**config.mk**
```make
export PLATFORM = asap7
export DESIGN_NAME = pong_rally_ctrl_flat
export DESIGN_NICKNAME = d
export VERILOG_FILES = /design/src/rtl/pong_pkg.sv /design/src/rtl/pong_rally_ctrl_if.sv /design/src/rtl/pong_tick_timer.sv /design/src/rtl/pong_rally_ctrl.sv /design/src/flat_wrapper.sv
export SDC_FILE = /design/constraint.sdc
export NUM_CORES = 1
export LEC_CHECK = 0
export BUFFER_PORTS_ARGS = -buffer_cell BUFx2_ASAP7_75t_R
export CAP_MARGIN = 25
export CORE_ASPECT_RATIO = 0.5
export CORE_MARGIN = 1.5
export CORE_UTILIZATION = 44
export CORNER = TC
export CTS_CLUSTER_DIAMETER = 10
export DETAILED_ROUTE_END_ITERATION = 16
export GPL_ROUTABILITY_DRIVEN = 0
export PLACE_DENSITY = 0.75
export SLEW_MARGIN = 20
export SYNTH_ARGS = -nofsm -noshare
export SYNTH_HDL_FRONTEND = slang
export SYNTH_SLANG_ARGS = --single-unit
```
**constraint.sdc**
```tcl
# times in ps, capacitances in fF
create_clock -name clk -period 1090 [get_ports clk]
set_input_delay 54.5 -clock clk [delete_from_list [all_inputs] [get_ports clk]]
set_output_delay 54.5 -clock clk [all_outputs]
set_load 2 [all_outputs]
```
**src/rtl/pong_pkg.sv**
```systemverilog
// rtl/pong_pkg.sv - shared state encoding, grid constants and paddle-window helper
package pong_pkg;

   typedef enum logic [2:0] {
      ST_IDLE  = 3'd0,
      ST_SERVE = 3'd1,
      ST_PLAY  = 3'd2,
      ST_POINT = 3'd3,
      ST_OVER  = 3'd4
   } state_t;

   localparam int GRID_MAX    = 15;
   localparam int GRID_CENTRE = 8;
   localparam int SPEED_W     = 5;

   // Window is computed in 5 bits and clipped so a paddle near the bottom never wraps to row 0.
   function automatic logic pad_hit(input logic [3:0] pad, input logic [3:0] y, input int h);
      logic [4:0] w_top;
      logic [4:0] w_bot;
      w_top = {1'b0, pad};
      w_bot = w_top + 5'(h - 1);
      if (w_bot > 5'(GRID_MAX))
         w_bot = 5'(GRID_MAX);
      return ({1'b0, y} >= w_top) && ({1'b0, y} <= w_bot);
   endfunction

endpackage

```
**src/rtl/pong_rally_ctrl_if.sv**
```systemverilog
// rtl/pong_rally_ctrl_if.sv - player/paddle/ball-datapath signals of the rally controller
interface pong_rally_ctrl_if;
   import pong_pkg::*;

   logic                      start;
   logic [3:0]                ball_x;
   logic [3:0]                ball_y;
   logic [3:0]                pad_l;
   logic [3:0]                pad_r;
   logic                      ball_reset;
   logic signed [SPEED_W-1:0] ball_speed;
   logic [3:0]                score_l;
   logic [3:0]                score_r;
   logic [2:0]                state;
   logic                      hit_pulse;

   modport master (
      input  start, ball_x, ball_y, pad_l, pad_r,
      output ball_reset, ball_speed, score_l, score_r, state, hit_pulse
   );

   modport slave (
      output start, ball_x, ball_y, pad_l, pad_r,
      input  ball_reset, ball_speed, score_l, score_r, state, hit_pulse
   );

endinterface

```
**src/rtl/pong_tick_timer.sv**
```systemverilog
// rtl/pong_tick_timer.sv - loadable down-counter with zero flag, shared by SERVE and POINT
module pong_tick_timer #(
   parameter int W = 11
) (
   input  logic         clk,
   input  logic         reset,
   input  logic         i_load,
   input  logic [W-1:0] i_value,
   output logic         o_zero
);

   logic [W-1:0] r_count;

   always_ff @(posedge clk) begin
      if (reset)
         r_count <= '0;
      else if (i_load)
         r_count <= i_value;
      else if (r_count != '0)
         r_count <= r_count - W'(1);
   end

   assign o_zero = (r_count == '0);

endmodule

```
**src/rtl/pong_rally_ctrl.sv**
```systemverilog
// rtl/pong_rally_ctrl.sv - pong game sequencer: serve hold, hit/miss judging, scores, speed ramp
module pong_rally_ctrl
   import pong_pkg::*;
#(
   parameter int SERVE_TICKS   = 2000,
   parameter int POINT_TICKS   = 1000,
   parameter int WIN_SCORE     = 9,
   parameter int PADDLE_H      = 4,
   parameter int SPEED_INIT    = 4,
   parameter int SPEED_MAX     = 15,
   parameter int HITS_PER_STEP = 4
) (
   input  logic               clk,
   input  logic               reset,
   pong_rally_ctrl_if.master  io_game
);

   localparam int TMR_MAX = (SERVE_TICKS > POINT_TICKS) ? SERVE_TICKS : POINT_TICKS;
   localparam int TMR_W   = $clog2(TMR_MAX);
   localparam int HIT_W   = $clog2(HITS_PER_STEP + 1);

   state_t                    r_state;
   logic                      r_ball_reset;
   logic                      r_hit_pulse;
   logic                      r_serve_left;
   logic signed [SPEED_W-1:0] r_ball_speed;
   logic [SPEED_W-1:0]        r_mag;
   logic [3:0]                r_score_l;
   logic [3:0]                r_score_r;
   logic [3:0]                r_prev_x;
   logic [HIT_W-1:0]          r_hits;

   logic                      w_tmr_load;
   logic                      w_tmr_zero;
   logic [TMR_W-1:0]          w_tmr_val;
   logic                      w_start_go;
   logic                      w_point_done;
   logic                      w_left_ev;
   logic                      w_right_ev;
   logic                      w_left_hit;
   logic                      w_right_hit;
   logic                      w_miss;
   logic [3:0]                w_score_l_nx;
   logic [3:0]                w_score_r_nx;
   logic [SPEED_W-1:0]        w_mag_up;

   assign w_start_go   = io_game.start && (r_state == ST_IDLE || r_state == ST_OVER);
   assign w_point_done = (r_state == ST_POINT) && w_tmr_zero;
   assign w_left_ev    = (r_state == ST_PLAY) && (io_game.ball_x == 4'd0) && (r_prev_x != 4'd0);
   assign w_right_ev   = (r_state == ST_PLAY) && (io_game.ball_x == 4'(GRID_MAX))
                         && (r_prev_x != 4'(GRID_MAX));
   assign w_left_hit   = pad_hit(io_game.pad_l, io_game.ball_y, PADDLE_H);
   assign w_right_hit  = pad_hit(io_game.pad_r, io_game.ball_y, PADDLE_H);
   // Left column wins if both events were ever forced in one cycle.
   assign w_miss       = w_left_ev ? !w_left_hit : (w_right_ev && !w_right_hit);
   assign w_score_l_nx = r_score_l + 4'd1;
   assign w_score_r_nx = r_score_r + 4'd1;
   assign w_mag_up     = (r_mag >= SPEED_W'(SPEED_MAX)) ? r_mag : r_mag + SPEED_W'(1);

   assign w_tmr_load   = w_start_go || w_point_done || w_miss;
   assign w_tmr_val    = w_miss ? TMR_W'(POINT_TICKS - 1) : TMR_W'(SERVE_TICKS - 1);

   pong_tick_timer #(.W(TMR_W)) u_timer (
      .clk     (clk),
      .reset   (reset),
      .i_load  (w_tmr_load),
      .i_value (w_tmr_val),
      .o_zero  (w_tmr_zero)
   );

   always_ff @(posedge clk) begin
      if (reset) begin
         r_state      <= ST_IDLE;
         r_ball_reset <= 1'b1;
         r_ball_speed <= SPEED_W'(SPEED_INIT);
         r_mag        <= SPEED_W'(SPEED_INIT);
         r_score_l    <= 4'd0;
         r_score_r    <= 4'd0;
         r_hit_pulse  <= 1'b0;
         r_hits       <= '0;
         r_serve_left <= 1'b0;
         r_prev_x     <= 4'(GRID_CENTRE);
      end else begin
         r_hit_pulse <= 1'b0;
         // Centre value while the ball is held, so release never looks like a column entry.
         r_prev_x    <= r_ball_reset ? 4'(GRID_CENTRE) : io_game.ball_x;
         case (r_state)
            ST_IDLE, ST_OVER: begin
               if (io_game.start) begin
                  r_state   <= ST_SERVE;
                  r_score_l <= 4'd0;
                  r_score_r <= 4'd0;
               end
            end
            ST_SERVE: begin
               if (w_tmr_zero) begin
                  r_state      <= ST_PLAY;
                  r_ball_reset <= 1'b0;
                  r_mag        <= SPEED_W'(SPEED_INIT);
                  r_ball_speed <= r_serve_left ? -SPEED_W'(SPEED_INIT) : SPEED_W'(SPEED_INIT);
                  r_hits       <= '0;
               end
            end
            ST_PLAY: begin
               if (w_left_ev || w_right_ev) begin
                  if (!w_miss) begin
                     r_hit_pulse <= 1'b1;
                     if (r_hits == HIT_W'(HITS_PER_STEP - 1)) begin
                        r_hits       <= '0;
                        r_mag        <= w_mag_up;
                        r_ball_speed <= r_ball_speed[SPEED_W-1] ? -w_mag_up : w_mag_up;
                     end else begin
                        r_hits <= r_hits + HIT_W'(1);
                     end
                  end else if (w_left_ev) begin
                     r_score_r    <= w_score_r_nx;
                     r_serve_left <= 1'b1;
                     r_ball_reset <= 1'b1;
                     r_state      <= (w_score_r_nx == 4'(WIN_SCORE)) ? ST_OVER : ST_POINT;
                  end else begin
                     r_score_l    <= w_score_l_nx;
                     r_serve_left <= 1'b0;
                     r_ball_reset <= 1'b1;
                     r_state      <= (w_score_l_nx == 4'(WIN_SCORE)) ? ST_OVER : ST_POINT;
                  end
               end
            end
            ST_POINT: begin
               if (w_tmr_zero)
                  r_state <= ST_SERVE;
            end
            default: begin
               r_state      <= ST_IDLE;
               r_ball_reset <= 1'b1;
            end
         endcase
      end
   end

   assign io_game.ball_reset = r_ball_reset;
   assign io_game.ball_speed = r_ball_speed;
   assign io_game.score_l    = r_score_l;
   assign io_game.score_r    = r_score_r;
   assign io_game.state      = r_state;
   assign io_game.hit_pulse  = r_hit_pulse;

endmodule

```
**src/flat_wrapper.sv**
```systemverilog
// flat-port wrapper written by rule: the top's interface ports become plain ports
module pong_rally_ctrl_flat import pong_pkg::*;
#(
   parameter int SERVE_TICKS   = 2000,
   parameter int POINT_TICKS   = 1000,
   parameter int WIN_SCORE     = 9,
   parameter int PADDLE_H      = 4,
   parameter int SPEED_INIT    = 4,
   parameter int SPEED_MAX     = 15,
   parameter int HITS_PER_STEP = 4
)
  (clk, reset, io_game_start, io_game_ball_x, io_game_ball_y, io_game_pad_l, io_game_pad_r, io_game_ball_reset, io_game_ball_speed, io_game_score_l, io_game_score_r, io_game_state, io_game_hit_pulse);
  pong_rally_ctrl_if io_game_i ();
  input  logic clk;
  input  logic reset;
  input wire logic [$bits(io_game_i.start)-1:0] io_game_start;
  input wire logic [$bits(io_game_i.ball_x)-1:0] io_game_ball_x;
  input wire logic [$bits(io_game_i.ball_y)-1:0] io_game_ball_y;
  input wire logic [$bits(io_game_i.pad_l)-1:0] io_game_pad_l;
  input wire logic [$bits(io_game_i.pad_r)-1:0] io_game_pad_r;
  output wire logic [$bits(io_game_i.ball_reset)-1:0] io_game_ball_reset;
  output wire logic [$bits(io_game_i.ball_speed)-1:0] io_game_ball_speed;
  output wire logic [$bits(io_game_i.score_l)-1:0] io_game_score_l;
  output wire logic [$bits(io_game_i.score_r)-1:0] io_game_score_r;
  output wire logic [$bits(io_game_i.state)-1:0] io_game_state;
  output wire logic [$bits(io_game_i.hit_pulse)-1:0] io_game_hit_pulse;
  assign io_game_i.start = io_game_start;
  assign io_game_i.ball_x = io_game_ball_x;
  assign io_game_i.ball_y = io_game_ball_y;
  assign io_game_i.pad_l = io_game_pad_l;
  assign io_game_i.pad_r = io_game_pad_r;
  assign io_game_ball_reset = io_game_i.ball_reset;
  assign io_game_ball_speed = io_game_i.ball_speed;
  assign io_game_score_l = io_game_i.score_l;
  assign io_game_score_r = io_game_i.score_r;
  assign io_game_state = io_game_i.state;
  assign io_game_hit_pulse = io_game_i.hit_pulse;
  pong_rally_ctrl #(.SERVE_TICKS(SERVE_TICKS), .POINT_TICKS(POINT_TICKS), .WIN_SCORE(WIN_SCORE), .PADDLE_H(PADDLE_H), .SPEED_INIT(SPEED_INIT), .SPEED_MAX(SPEED_MAX), .HITS_PER_STEP(HITS_PER_STEP)) u_core (.clk(clk), .reset(reset), .io_game(io_game_i));
endmodule
```
Word-level counts from Yosys, hierarchy flattened. Index checks and enable logic that the tools add are counted.

$add $sub $neg: 8. $lt $le $gt $ge: 7. Equal/unequal tests: 18. Mux-type cells: 48. Bitwise logic cells: 3. Reductions and logical operators: 34.

Operator list (count): two-way mux 5 bit (13); two-way mux 3 bit (12); two-way mux 11 bit (3); two-way mux 4 bit (7); one-hot mux 5 bit (2 select lines) (2); AND reduction 5 bit (4); one-hot mux 4 bit (2 select lines) (2); == test 4 bit (second input constant) (3); one-hot mux 3 bit (4 select lines) (1); logical NOT 11 bit (1); nonzero test 11 bit (1); subtractor 11 x 1 -> 11 bit (second input constant) (1); adder 4 x 2 -> 5 bit (second input constant) (2); > comparator 5 x 4 -> 1 bit (second input constant) (2); less-or-equal comparator 4 x 5 -> 1 bit (2); != test 2 bit (second input constant) (5); == test 3 x 2 -> 1 bit (second input constant) (3); logical AND 1 bit (9); adder 4 x 1 -> 4 bit (second input constant) (2); >= comparator 4 bit (2); != test 2 x 1 -> 1 bit (second input constant) (4); AND reduction 4 bit (2); two-way mux 1 bit (6); one-hot mux 3 bit (2 select lines) (1); other kinds (18) (28).

Flip-flop bits (word level): 42. Input port bits: 19. Logic and storage cells: 129.

Logic depth before layout (Yosys ltp). Gate-level depths: netlist of run 1.

Depth in word-level cells: 11. Mapped depth: 10. Mapped depth without buffers: 7.

Hierarchy. A second synthesis of run 1 with hierarchy kept.

Cells, all modules: 321. Area, all modules: 39.366 um2.

Modules (own cells, without submodules): pong_rally_ctrl (instances 1, cells an instance 246, area an instance 29.408 um2); pong_tick_timer (instances 1, cells an instance 75, area an instance 9.958 um2).

Least setup slack after synthesis of run 1. No wires, ideal clock.

Path kind: reg-to-reg. From: register u_core.u_timer.r_count[1]. To: register u_core.r_mag[3]. Library setup time: 20.7 ps. Arrival: 337.7 ps. Path slack: 731.6 ps. Stages on the path, launching flop included: 9. Buffers on the path: 1. Period minus slack after synthesis: 358.4 ps. Path through: DFFHQNx1 -> AND5x2 -> AND5x2 -> NAND2x2 -> AO32x1 -> OR4x1 -> BUFx6f -> OR4x1 -> OAI21x1.

Word-level cells in the longest chain between the ends: 3.

Ends and longest elaborated chain: from (decl) (line pong_tick_timer.sv:12) `logic [W-1:0] r_count;`; from (signal assigned) (line pong_tick_timer.sv:18) `r_count <= i_value;`; from (signal assigned) (line pong_tick_timer.sv:20) `r_count <= r_count - W'(1);`; logical NOT 11 bit (line pong_tick_timer.sv:23) `assign o_zero = (r_count == '0);`; != test 2 x 1 -> 1 bit (no source line); AND reduction 5 bit (no source line); to (signal assigned) (line pong_rally_ctrl.sv:76) `r_mag <= SPEED_W'(SPEED_INIT);`; to (signal assigned) (line pong_rally_ctrl.sv:99) `r_mag <= SPEED_W'(SPEED_INIT);`; to (signal assigned) (line pong_rally_ctrl.sv:110) `r_mag <= w_mag_up;`; to (decl) (line pong_rally_ctrl.sv:27) `logic [SPEED_W-1:0] r_mag;`.

No other way between the ends. A chain may end at the register's enable or synchronous reset.

Worst setup path after layout of run 1.
From: register u_core.r_state[1] (netlist: u_core.io_game.state[1]). To: register u_core.r_ball_speed[4] (netlist: u_core.io_game.ball_speed[4]).

Word-level cells in the longest chain between the ends: 7. Elaborated cells between the ends (all ways): 16. Classes of those cells: eq/ne: 6; mux: 2; reduce/logical: 8.

Ends and longest elaborated chain: from (decl) (line pong_rally_ctrl.sv:22) `state_t r_state;`; from (signal assigned) (line pong_rally_ctrl.sv:119) `r_state <= (w_score_r_nx == 4'(WIN_SCORE)) ? ST_OVER : ST_POINT;`; from (signal assigned) (line pong_rally_ctrl.sv:124) `r_state <= (w_score_l_nx == 4'(WIN_SCORE)) ? ST_OVER : ST_POINT;`; == test 3 x 2 -> 1 bit (line pong_rally_ctrl.sv:49, pong_rally_ctrl.sv:50, pong_rally_ctrl.sv:87); logical AND 1 bit (line pong_rally_ctrl.sv:50) `assign w_right_ev = (r_state == ST_PLAY) && (io_game.ball_x == 4'(GRID_MAX))`; logical AND 1 bit (line pong_rally_ctrl.sv:51) `&& (r_prev_x != 4'(GRID_MAX));`; logical AND 1 bit (line pong_rally_ctrl.sv:55) `assign w_miss = w_left_ev ? !w_left_hit : (w_right_ev && !w_right_hit);`; two-way mux 1 bit (line pong_rally_ctrl.sv:55); != test 2 bit (no source line); AND reduction 5 bit (no source line); to (signal assigned) (line pong_rally_ctrl.sv:75) `r_ball_speed <= SPEED_W'(SPEED_INIT);`; to (signal assigned) (line pong_rally_ctrl.sv:100) `r_ball_speed <= r_serve_left ? -SPEED_W'(SPEED_INIT) : SPEED_W'(SPEED_INIT);`; to (signal assigned) (line pong_rally_ctrl.sv:111) `r_ball_speed <= r_ball_speed[SPEED_W-1] ? -w_mag_up : w_mag_up;`; to (decl) (line pong_rally_ctrl.sv:26) `logic signed [SPEED_W-1:0] r_ball_speed;`.

Several ways; a longest one is shown, not always the timed one.

==> results of run 1 <==
-- kinds of logic after synthesis --
family                 count (synthesis)  share of synthesized area
flip-flops                            41                     0.3198
buffers and inverters                 56                    0.07878
AND/OR/NAND/NOR                      128                     0.3280
AO/OA/AOI/OAI                         78                     0.2391
XOR/XNOR                               8                    0.03432
-- worst paths after layout --
| path | from | to | slack, ps |
|---|---|---|---|
| setup reg to reg | u_core.io_game.state[1] | u_core.io_game.ball_speed[4] | 688 |
| hold reg to reg | u_core.io_game.ball_reset | u_core.io_game.ball_reset | 60 |
| setup / recovery | u_core.io_game.state[1] | u_core.io_game.ball_speed[4] | 688 |
| hold / removal | io_game_ball_x[0] | u_core.r_prev_x[0] | 15 |
-- Yosys cell counts --
cell                  instances  area (um^2)
AO32x1_ASAP7_75t_R            4       0.4666
OR4x1_ASAP7_75t_R            11        1.123
OA31x2_ASAP7_75t_R            2       0.4374
OR5x1_ASAP7_75t_R             2       0.2333
OAI21x1_ASAP7_75t_R           4       0.4666
DFFHQNx1_ASAP7_75t_R         41        11.96
BUFx2_ASAP7_75t_R            12       0.8748
AND2x2_ASAP7_75t_R           15        1.312
XNOR2x2_ASAP7_75t_R           6       0.9623
NOR2x1_ASAP7_75t_R           17        1.487
AND3x1_ASAP7_75t_R           25        2.187
AOI22x1_ASAP7_75t_R           1       0.1458
AND5x2_ASAP7_75t_R            2       0.5832
INVx2_ASAP7_75t_R             1      0.05832
NOR3x1_ASAP7_75t_R            1       0.1604
AOI21x1_ASAP7_75t_R          11        1.283
AOI221x1_ASAP7_75t_R          1       0.2041
AOI211x1_ASAP7_75t_R          2       0.3499
INVx1_ASAP7_75t_R            41        1.793
OA211x2_ASAP7_75t_R          14        1.633
NAND2x2_ASAP7_75t_R           1       0.1458
AND4x1_ASAP7_75t_R            5       0.5103
XOR2x2_ASAP7_75t_R            2       0.3208
BUFx6f_ASAP7_75t_R            1       0.1458
OA21x2_ASAP7_75t_R           19        1.939
AO22x1_ASAP7_75t_R            2       0.2624
AND5x1_ASAP7_75t_R            6       0.6998
OR2x2_ASAP7_75t_R             9       0.7873
AO21x1_ASAP7_75t_R           15        1.312
OR3x1_ASAP7_75t_R            22        1.925
NAND2x1_ASAP7_75t_R          11       0.9623
AO221x1_ASAP7_75t_R           3       0.4374
INVx3_ASAP7_75t_R             1      0.07290
NOR2x2_ASAP7_75t_R            1       0.1458
-- worst max-delay path, stage by stage (launching register included) --
cell and delay [ps]:
DFFHQNx1_ASAP7_75t_R 86, INVx3_ASAP7_75t_R 18, AND3x1_ASAP7_75t_R 49, AND2x2_ASAP7_75t_R 39, OA211x2_ASAP7_75t_R 53, OR4x1_ASAP7_75t_R 72
AO221x1_ASAP7_75t_R 43, OA211x2_ASAP7_75t_R 35
-- area by class of cell --
cell class / instances / area (um^2) / share of cell area
clock buffer: 7 / 0.6998 / 0.01703
clock inverter: 1 / 0.07290 / 0.001774
inverter: 43 / 1.925 / 0.04683
multi-input combinational: 214 / 22.48 / 0.5470
sequential: 41 / 11.96 / 0.2909
tap: 46 / 1.341 / 0.03264
timing repair buffer: 36 / 2.624 / 0.06385
-- per-stage QoR --
stage	utilization	setup slack [ps]	total power [mW]	instances
CTS	0.5086	691.3	0.1988	388
global placement	0.4990	702.0	0.1724	380
global route	0.5086	677.1	0.2054	388
finish	0.5086	687.6	0.1989	388
floorplan	-	731.6	0.1632	311
detailed placement	0.4990	691.5	0.1743	380
-- routing by layer --
layer  routed length [um]  GRT usage  vias to the layer above
M1                      -          -                     1161
M2                    277     0.1256                     1579
M3                    397     0.1336                      175
M4                     57    0.01214                       38
M5                     36    0.02121                        0
M6                      0          0                        0
M7                      0          0                        -
-- placed cells by master (no fill, tap or decap), types with 2 or more instances in the layout --
cell type / instances
AND4x1_ASAP7_75t_R: 5
AO32x1_ASAP7_75t_R: 4
OR2x2_ASAP7_75t_R: 9
INVx3_ASAP7_75t_R: 2
AND2x2_ASAP7_75t_R: 15
BUFx4_ASAP7_75t_R: 5
AND5x1_ASAP7_75t_R: 6
NAND2x1_ASAP7_75t_R: 11
AND3x1_ASAP7_75t_R: 25
AO21x1_ASAP7_75t_R: 15
AO221x1_ASAP7_75t_R: 3
XNOR2x2_ASAP7_75t_R: 6
AOI21x1_ASAP7_75t_R: 11
BUFx2_ASAP7_75t_R: 37
OA211x2_ASAP7_75t_R: 14
AO22x1_ASAP7_75t_R: 2
OA21x2_ASAP7_75t_R: 19
INVx1_ASAP7_75t_R: 41
OA31x2_ASAP7_75t_R: 2
AOI211x1_ASAP7_75t_R: 2
DFFHQNx1_ASAP7_75t_R: 41
NOR2x1_ASAP7_75t_R: 17
OR5x1_ASAP7_75t_R: 2
XOR2x2_ASAP7_75t_R: 2
OAI21x1_ASAP7_75t_R: 4
AND5x2_ASAP7_75t_R: 2
OR3x1_ASAP7_75t_R: 22
OR4x1_ASAP7_75t_R: 11
-- report_power, final --
part / leakage, nW / total [mW] / switching, mW / internal (mW)
Clock: 0.878 / 0.0260 / 0.0147 / 0.0113
Combinational: 26.1 / 0.0992 / 0.0505 / 0.0486
Sequential: 9.09 / 0.0738 / 0.0125 / 0.0613
Total: 36.0 / 0.199 / 0.0778 / 0.121
-- flip-flops by register name, indices dropped and copies added, names as in the netlist --
signal and flops:
u_core.io_game.score_r 4, u_core.u_timer.r_count 11, u_core.r_prev_x 4, u_core.r_serve_left 1
u_core.r_hits 3, u_core.r_mag 5, u_core.io_game.score_l 4, u_core.io_game.ball_reset 1
u_core.io_game.state 3, u_core.io_game.ball_speed 4, u_core.io_game.hit_pulse 1
==> results.txt, run 1 <==
* Outcome: finished, final reports clean
* Total global routing overflow: 0
- Chip width: approximately 16 um
- Post-synthesis to final-layout area growth: 9.946%
* Total core area: 80.82 um^2
- Register area share after synthesis: 0.3198
- Design area: 41.10 um^2
* Kind of capture point of the worst setup path: flop
* Number of buffers inserted to repair setup after CTS: 0
* Number of global-route vias before repair: 2738
- Syn Nets: between 300 and 400
- Count of cells along the worst hold path: 2
- Hold is met by ~15 ps.
- Post-cts resize count: 0
* All-Layer GR Usage: 0.06065
* First-pass GRT wire length: about 1.2 mm
* Number of H-tree branching levels: 2
* Largest voltage drop on the vdd net: about 2.0 mV
* Data arrival time of the worst path: around 460 ps
- For the final routed database, the setup TNS stands at 0 ps.
- Clk Latency, worst-skew pair: between 50 and 60 ps
- For this design the static power due to leakage is 36.03 nW.
- The hold violation count in the final report was 0.
* R2R depth: 7
- First DRT Iteration DRCs: 52
* Unrepaired setup endpoints after global routing: false
* Number of antenna repair diodes: 0
* WP data required: 1144 ps
- Summed over all layers, the routed wires come to between 700 and 800 um.
- At the pin with the least slew margin, the transition time is 172.4 ps.
- Static timing analysis puts the maximum clock frequency at 2.485 GHz.
- Total I/O pin count: 37
- TritonCTS created 5 clock buffers.
- Via count of the routed design: 2953
- In the final layout, the share of cells above drive strength 1 is 0.3421.
* Number of buffers inserted by hold repair at cts: 0
- Power spread over the standard cell area amounts to 4840 mW/mm^2.
* DP Wirelength: roughly 590 um
- After floorplanning, the core was divided into 23 placement rows.
- Counting flops and latches in the post-synthesis netlist gives just over 40.
- Filler Cells Inserted: roughly 410
* Average wire length per cell after detail routing: just under 2 um
* Post-route clock period utilization: 0.3691
- The count of buffers added on input and output ports is 36.
- Setup Viol. Count Final: 0
* Via density per instance: roughly 7.6
* Dpl cell area: ~40 um^2
- The floorplan step set the die height to between 9 and 10 um.
- Worst Path Max Fanout: 14
- Worst slew margin relative to its limit: 0.4613
* Cell at the root of the clock tree: BUFx4_ASAP7_75t_R
- The net count of the finished layout is between 300 and 400.
* Number of detailed-route iterations in the first pass: 4
- Synthesized instance count: between 300 and 400
* Number of routed nets with antenna violations: 0
- Entering global routing, the biggest net connects 27 pins.
- Clock input transition at the sequential cells of the worst setup and hold paths: around 24 ps
- Max-cap violations in this run came to 0.
* Fin crit period: approximately 400 ps
- Kind of start point of the critical path: flop
* CTS tree: built
- Die area: 152.6 um^2
- For this configuration, the core starts out at a cell density of 0.4626.
- Worst Clk Skew: roughly 3.9 ps
* # DRC: 0
- Avg Inst Size Synth: around 0.12 um^2
- Synthesis Warnings: 1
- Number of sinks handled by clock tree synthesis: between 40 and 50
- The cell area that synthesis handed to floorplanning was roughly 37 um^2.
* Synth cell types: 34
- The number of slew-limit violations in the final report was 0.
- In this run the worst hold path is classified as primary input to flop.
- In this run the deepest clock path goes through 2 buffers.
* Worst Setup Path Type: flop to flop
Note: power is estimated with default switching activity, not from simulation.
==> inputs of run 2 (changes only) <==
- clock period: 1090 -> 420 ps (I/O delays scaled with it)
==> run 2 against run 1 <==
Net effect:
- clock skew shrank 1.0 ps
- cell count grew 2.8%
- sequential power grew to 2.6 times the previous value
- critical endpoint unchanged
- non-clock buffer count grew 11
- die area is the same
- worst setup slack lost 650 ps
- global-route usage grew 0.11 points
- maximum frequency grew 5.5%
- first-iteration DRC count grew 5.8%
==> results.txt, run 2 (synthesis results as in run 1) <==
- The achievable clock frequency is 2.623 GHz (+5.5%).
* Design area: 42.33 um^2 (+3.0%)
* Count of cells along the worst hold path: 2 (unchanged)
* CP endpoint: u_core.io_game.ball_speed[4]
- Via density per instance: 7.343 (-3.5%)
- Switching part of the total: 0.3754 (-0.01548)
- The pre-CTS setup slack is 43.22 ps (-648.3 ps).
- The post-cts gate resize count was 0 (unchanged).
- NumNets Final: 371 (+3.1%)
- Reg-to-reg endpoint: u_core.io_game.ball_speed[4]
- First-pass GRT wire length: 1.249 mm (+1.2%)
- The worst hold-check slack is 0.7927 ps (-14.48 ps).
- The total via count in the routed design came to 2930 (-0.78%).
- Sum of internal, switching and leakage power: 0.5429 mW (+170%)
- The total length of routed M3 wires is 387 um (-2.5%).
* Number of detailed-route iterations in the first pass: 3 (-1)
* Unrepaired setup endpoints after global routing: false
- Dpl cell area: 40.68 um^2 (+0.87%)
- The cell-internal power is 0.3391 mW (+180%).
- The worst vdd rail ir drop came to 4.852 mV (+150%).
- The share of cells above drive strength 1 was 0.3626 (+0.02050).
- The tree is rooted in a BUFx4_ASAP7_75t_R.
* R2R depth: 7 (unchanged)
- Total I/O pin count: 37 (unchanged)
- Highest metal layer used by the detailed router: M5
- WP data required: 474 ps (-671 ps)
- Least-Margin Pin Slew: 97.96 ps (-74.43 ps)
- The post-route setup TNS was 0 ps (unchanged).
- DP Wirelength: 587.3 um (-0.94%)
- The total congestion overflow after global routing came to 0 (unchanged).
* Reg power frac: 0.347 (-0.024)
* Power density normalized to cell area: 12830 mW/mm^2 (+170%)
- The highest net fanout along the worst path came to 11 (-3).
- The clock network fraction of design power came to 0.166 (+0.035).
- The wire length the detailed router placed on M2 came to 285 um (+2.9%).
* CTS tree: built
- Max-cap violation count: 0 (unchanged)
- All-Layer GR Usage: 0.06180 (+0.001150)
* Post-detailed-routing wire length: 763 um (-0.65%)
- Number of sinks handled by clock tree synthesis: 41 (unchanged)
- The average wire length per cell after detail routing was 1.912 um (-3.4%).
* Most common cell after layout, fill and taps aside: BUFx2_ASAP7_75t_R
* Worst min-delay path category: primary input to flop
- The slack of the worst reg-to-reg path is 39 ps (-649 ps).
- Cells after DPL: 384 (+1.1%)
- FP Rows: 23 (unchanged)
- Kind of capture point of the worst setup path: flop
- The starting utilization of the core area was 0.4626 (unchanged).
- The clock tree skew after final layout is 2.830 ps (-1.021 ps).
- The number of fill cells was 413 (+0.98%).
- Final Hold Violating Endpoints: 0 (unchanged)
- Cts bufs inserted: 5 (unchanged)
- Layout Cells excl Fill: 399 (+2.8%)
- STA classifies the critical path startpoint as a flop.
* Vert. Die Dim: 9.518 um (unchanged)
- The arrival time reported for the critical path endpoint came to 435 ps (-22 ps).
* Max reg flops: 11 (unchanged)
- The pin count of the biggest net entering global routing was 26 (-3.7%).
* Clock input transition at the sequential cells of the worst setup and hold paths: 25 ps (about the same)
- Leakage: 37.81 nW (+4.9%)
- Amount of wire on M4 after detailed routing: 49 um (-14%)
- The largest registers in the layout are u_core.u_timer.r_count: 11 flops, u_core.r_mag: 5 flops.
- Post-route clock period utilization: 0.9079 (+0.5387)
- Total core area: 80.82 um^2 (unchanged)
- Chip width: 16.04 um (unchanged)
- From synthesis to final layout, the design area changed by 13.22%.
* Final max-slew violation count: 0 (unchanged)
- The remaining design rule violation count was 0 (unchanged).
- The core occupancy in the finished layout is 0.5237 (+0.01515).
* First DRT Iteration DRCs: 55 (+5.8%)
- The number of global-route vias before repair came to 2863 (+4.6%).
- Fin crit period: 381.3 ps (-21.05 ps)
- The top cell types in the final layout, fill and taps aside, are BUFx2_ASAP7_75t_R (43), INVx1_ASAP7_75t_R (41), DFFHQNx1_ASAP7_75t_R (41).
- The post-detailed-route count of antenna-violating nets is 0 (unchanged).
- Smallest setup slack after layout: 38.69 ps (-648.9 ps)
- Maximum count of clock buffers along a single path: 2 (unchanged)
* Number of H-tree branching levels: 2 (unchanged)
- Timing startpoint of the critical path: u_core.u_timer.r_count[1]
- Clk Latency, worst-skew pair: 57 ps (about the same)
- Largest reg by FF count: u_core.u_timer.r_count
- By startpoint and endpoint, the worst setup path is classified as flop to flop.
* Setup Viol. Count Final: 0 (unchanged)
- The max-slew headroom at the worst pin is 0.6939 (+0.2326).
* Number of antenna repair diodes: 0 (unchanged)
- Combinational fraction of design power: 0.486 (-0.012)
- Number of buffer cells added on primary ports: 36 (unchanged)
- In this run the critical register-to-register path is launched from u_core.u_timer.r_count[1].
* Die area: 152.6 um^2 (unchanged)
- The net switching component of the power came to 0.2038 mW (+160%).
- The run finished with clean final reports.
[run 2: timing repair]
action                                 4_1_cts  5_1_grt
setup buffers                                0        0
endpoints found under the hold margin        4        0
hold buffers                                 7        0
[run 2: cell type report]
class                   instances  area (um^2)  share of cell area
flip-flops and latches         41        11.96              0.2825
clock inverters                 1      0.07290            0.001722
inverters                      43        1.925             0.04547
well taps                      46        1.341             0.03169
repair buffers                 47        3.485             0.08233
multi-input cells             214        22.48              0.5312
clock buffers                   7        1.064             0.02515
[run 2: metal layers]
| metal | track usage | vias up |
|---|---|---|
| M6 | 0 | 0 |
| M3 | 0.1344 | 138 |
| M2 | 0.1234 | 1566 |
| M4 | 0.01619 | 43 |
| M1 | - | 1183 |
| M7 | 0 | - |
| M5 | 0.02540 | 0 |
[run 2: worst max-delay path, stage by stage (launching register included)]
cell                  delay, ps
DFFHQNx1_ASAP7_75t_R         69
AND5x2_ASAP7_75t_R           48
AND5x2_ASAP7_75t_R           51
NAND2x2_ASAP7_75t_R          12
AO32x1_ASAP7_75t_R           44
OR4x1_ASAP7_75t_R            73
AO221x1_ASAP7_75t_R          43
OA211x2_ASAP7_75t_R          35
[run 2: power groups by stage]
stage	Clock, mW	Combinational [mW]	Sequential (mW)
after detailed placement	0	0.261	0.194
final	0.0904	0.264	0.189
after global routing	0.0945	0.275	0.191
after global placement	0	0.257	0.193
after CTS	0.0910	0.263	0.189
after floorplan	0	0.234	0.189
[run 2: worst min path at each step]
stage | startpoint | endpoint | slack (ps)
floorplan | io_game_ball_x[0] | u_core.r_prev_x[0] | 24
global placement | io_game_ball_x[2] | u_core.r_prev_x[2] | 43
detailed placement | io_game_ball_x[2] | u_core.r_prev_x[2] | 45
CTS | reset | u_core.io_game.ball_speed[3] | 3
global route | reset | u_core.io_game.ball_speed[3] | 3
finish | reset | u_core.io_game.ball_speed[3] | 0.8
==> inputs of run 3 (changes only) <==
--- a/config.mk
+++ b/config.mk
@@ -6,4 +6,5 @@
 export NUM_CORES = 1
 export LEC_CHECK = 0
+export ABC_AREA = 1
 export BUFFER_PORTS_ARGS = -buffer_cell BUFx2_ASAP7_75t_R
 export CAP_MARGIN = 25
==> constraint.sdc (replaced) <==
# times in ps, capacitances in fF
create_clock -name clk -period 420 [get_ports clk]
set_input_delay 42 -clock clk [delete_from_list [all_inputs] [get_ports clk]]
set_output_delay 42 -clock clk [all_outputs]
set_load 2 [all_outputs]
==> run 3 against run 2 <==
Net effect:
- synthesized area grew 14%
- critical endpoint is now u_core.io_game.state[2]
- highest routed layer unchanged
- routed wire length shrank 3.8%
- critical path depth grew 3
- largest cell class unchanged
- global-route usage shrank 0.68 points
- final area grew 12%
- clock skew grew 0.64 ps
- non-clock buffer count shrank 7
- sequential power shrank 4%
- total power grew 4.3%
- worst hold slack gained 3.3 ps
- sequential cell count is the same
==> results.txt, run 3 <==
* First-pass GRT wire length: 1.219 mm (-2.4%)
* Outcome: finished, final reports clean
* Number of H-tree branching levels: 2 (unchanged)
- The count of port buffers added during placement is 36 (unchanged).
- Number of detailed-route iterations in the first pass: 2 (-1)
- FP Rows: 25 (+8.7%)
- Share of cells above drive strength 1: 0.2430 (-0.1196)
* Total core area: 94.04 um^2 (+16%)
* Leakage: 40.23 nW (+6.4%)
- Total I/O pin count: 37 (unchanged)
- Synthesized instance count: 356 (+14%)
- The highest net fanout along the worst path came to 10 (-1).
- M2 layer wirelength in the final routing: 307 um (+7.7%)
- Setup repair after global routing left no endpoint under its margin.
- The number of global-route vias before repair came to 2737 (-4.4%).
- Least-Margin Pin Slew: 138.1 ps (+40.11 ps)
- The fraction of synthesis flops using an asynchronous set or reset pin was 0 (unchanged).
* Die area: 169.0 um^2 (+11%)
- Pin count of the biggest net entering global routing: 27 (+3.8%)
* All-Layer GR Usage: 0.05503 (-0.006765)
- Post-synthesis to final-layout area growth: 10.94%
- Most common library cells after synthesis: INVx1_ASAP7_75t_R (50), NAND2x1_ASAP7_75t_R (48), NOR2x1_ASAP7_75t_R (44)
* Achievable frequency: 2.851 GHz (+8.7%)
* Fin util: 0.5048 (-0.01892)
- The remaining design rule violation count is 0 (unchanged).
- The critical path is of the flop to flop type.
- Synth cell types: 32 (-5.9%)
- The power density over the cells is 11930 mW/mm^2 (-7.0%).
- WP data required: 471 ps (-3 ps)
- The total via count in the routed design was 2907 (-0.78%).
* Highest-count cells in the layout ignoring fill and taps: INVx1_ASAP7_75t_R (50), NAND2x1_ASAP7_75t_R (48), NOR2x1_ASAP7_75t_R (44)
- The sequential fraction of the synthesis area was 0.2794 (-0.04043).
- Cts bufs inserted: 5 (unchanged)
* Max reg flops: 11 (unchanged)
- Final max-slew violation count: 0 (unchanged)
- The worst vdd rail ir drop came to 3.956 mV (-18%).
- The die height is 9.973 um (+4.8%).
- Post-cts resize count: 0 (unchanged)
- Sum of internal, switching and leakage power: 0.5664 mW (+4.3%)
- The routed via count divided by cell count is 6.533 (-11%).
- M3 WL post-DR: 328 um (-15%)
- Cell at the root of the clock tree: BUFx4_ASAP7_75t_R
- The final-report setup violation count came to 0 (unchanged).
- The number of nets in the layout was 413 (+11%).
* CTS tree: built
- In this run the worst hold path is classified as primary input to flop.
- Final Hold Violating Endpoints: 0 (unchanged)
- The number of sinks handled by clock tree synthesis came to 41 (unchanged).
* Share of the synthesized area in the top cell type: 0.2794 (-0.04043)
* Fin crit period: 350.7 ps (-30.59 ps)
* Worst slew margin relative to its limit: 0.5685 (-0.1253)
- Number of buffers inserted to repair setup after CTS: 0 (unchanged)
- Filler Cells Inserted: 503 (+22%)
* DP Wirelength: 586.3 um (-0.17%)
- First DRT Iteration DRCs: 58 (+5.5%)
* Starting density of the core: 0.4550 (-0.007528)
- The warning count from the yosys run was 1 (unchanged).
- Yosys instantiated no cell more often than INVx1_ASAP7_75t_R.
- The post-route setup TNS was 0 ps (unchanged).
* Largest area contributor in the synthesized netlist: DFFHQNx1_ASAP7_75t_R
- Number of buffers inserted by hold repair at cts: 0 (-7)
* Max-cap violation count: 0 (unchanged)
* Register cell area after layout: 11.96 um^2 (unchanged)
- Syn Nets: 375 (+14%)
- The worst setup path is launched from a flop.
- The floorplan die width is 16.95 um (+5.7%).
- Combined area of all synthesized cells: 42.79 um^2 (+14%)
- The total congestion overflow after global routing came to 0 (unchanged).
- STA classifies the critical path endpoint as a flop.
- The total inserted antenna cells was 0 (unchanged).
- Data arrival time of the worst path: 401 ps (-34 ps)
* Ranking of synthesized cells by area: DFFHQNx1_ASAP7_75t_R (28%), NAND2x1_ASAP7_75t_R (9.8%), NOR2x1_ASAP7_75t_R (9.0%)
- Avg Inst Size Synth: 0.1202 um^2 (about the same)
* Clock input transition at the sequential cells of the worst setup and hold paths: 25 ps (about the same)
* Design area: 47.47 um^2 (+12%)
- Number of synthesized register bits: 41 (unchanged)
- The footprint of the multi-input gates came to 27.54 um^2 (+23%).
- Ranked by flip-flop count, first place goes to u_core.u_timer.r_count.
* Average wire length per cell after detail routing: 1.649 um (-14%)
- The post-detailed-route count of antenna-violating nets was 0 (unchanged).
- Most common cell after layout, fill and taps aside: INVx1_ASAP7_75t_R
- Amount of wire on M4 after detailed routing: 59 um (+20%)
- Maximum count of clock buffers along a single path: 2 (unchanged)
- The total wirelength of the detailed-routed design came to 734 um (-3.8%).
- The clock insertion delay at the later pin of the skew report came to 57 ps (about the same).
* Registers with the most flip-flops: u_core.u_timer.r_count: 11 flops, u_core.r_mag: 5 flops
- The most used flip-flop cell after synthesis is DFFHQNx1_ASAP7_75t_R.
- Post-route clock period utilization: 0.8350 (-0.07283)
- Dpl cell area: 46.48 um^2 (+14%)
* Worst Clk Skew: 3.471 ps (+0.6400 ps)
[run 3: cell types whose count changed after synthesis, sizes merged, moves of 10 or more]
cell / previous run / this run
NAND2: 12 / 51
NOR2: 18 / 46
OAI21: 4 / 24
NAND3: 0 / 19
OR3: 22 / 3
AOI21: 11 / 26
OA211: 14 / 1
INV: 43 / 55
OR4: 11 / 1
[run 3: kinds of logic (layout without fill, tap and decap cells)]
kind of cell / count (synthesis) / count (layout) / synth area share
AOI/OAI and AO/OA: 79 / 79 / 0.2075
xor gates and xnor gates: 13 / 13 / 0.04872
DFF: 41 / 41 / 0.2794
and+or+nand+nor: 159 / 159 / 0.3874
buffers and inverters: 64 / 103 / 0.07700
[run 3: where the power goes]
group | total, mW | switching, mW | internal, mW
clock network | 0.0822 | 0.0385 | 0.0438
registers | 0.182 | 0.0261 | 0.156
logic | 0.302 | 0.193 | 0.109
[run 3: worst paths after layout]
path / endpoint / startpoint / cells after the start / slack [ps]
worst min-delay path: u_core.r_prev_x[2] / io_game_ball_x[2] / 2 / 4
worst max-delay path: u_core.io_game.state[2] / u_core.io_game.state[0] / 10 / 69
worst min register to register: u_core.r_hits[2] / u_core.r_hits[2] / 1 / 55
worst max register to register: u_core.io_game.state[2] / u_core.io_game.state[0] / 10 / 69
[run 3: cell type report]
class                           instances  area share
Multi-Input combinational cell        251      0.5802
Sequential cell                        41      0.2518
Timing Repair Buffer                   40     0.06265
Inverter                               55     0.05375
Tap cell                               50     0.03071
Clock buffer                            8     0.02088
[run 3: through the flow]
stage / hold slack, ps / setup WS [ps] / cells
2_1_floorplan: 45.29 / 108.9 / 356
3_3_place_gp: 54.99 / 80.06 / 437
3_5_place_dp: 54.37 / 74.28 / 437
4_1_cts: 3.057 / 70.04 / 445
5_1_grt: 2.500 / 56.81 / 445
6_report: 4.141 / 69.28 / 445
[run 3: layer usage]
| metal | up-vias | GRT usage | share of wire |
|---|---|---|---|
| M1 | 1219 | - | - |
| M2 | 1530 | 0.1258 | 0.42 |
| M3 | 122 | 0.1053 | 0.45 |
| M4 | 36 | 0.01630 | 0.080 |
| M5 | 0 | 0.01971 | 0.052 |
| M6 | 0 | 0 | 0 |
| M7 | - | 0 | 0 |
[run 3: critical path, stage by stage (launching register included)]
cell and delay (ps):
DFFHQNx1_ASAP7_75t_R 76, NAND2x1_ASAP7_75t_R 26, NOR2x1_ASAP7_75t_R 20, NAND3x1_ASAP7_75t_R 31, NOR2x1_ASAP7_75t_R 19, NAND2x1_ASAP7_75t_R 20, NAND2x2_ASAP7_75t_R 28, INVx3_ASAP7_75t_R 21
AOI21x1_ASAP7_75t_R 51, NAND3x1_ASAP7_75t_R 34, AOI21x1_ASAP7_75t_R 15
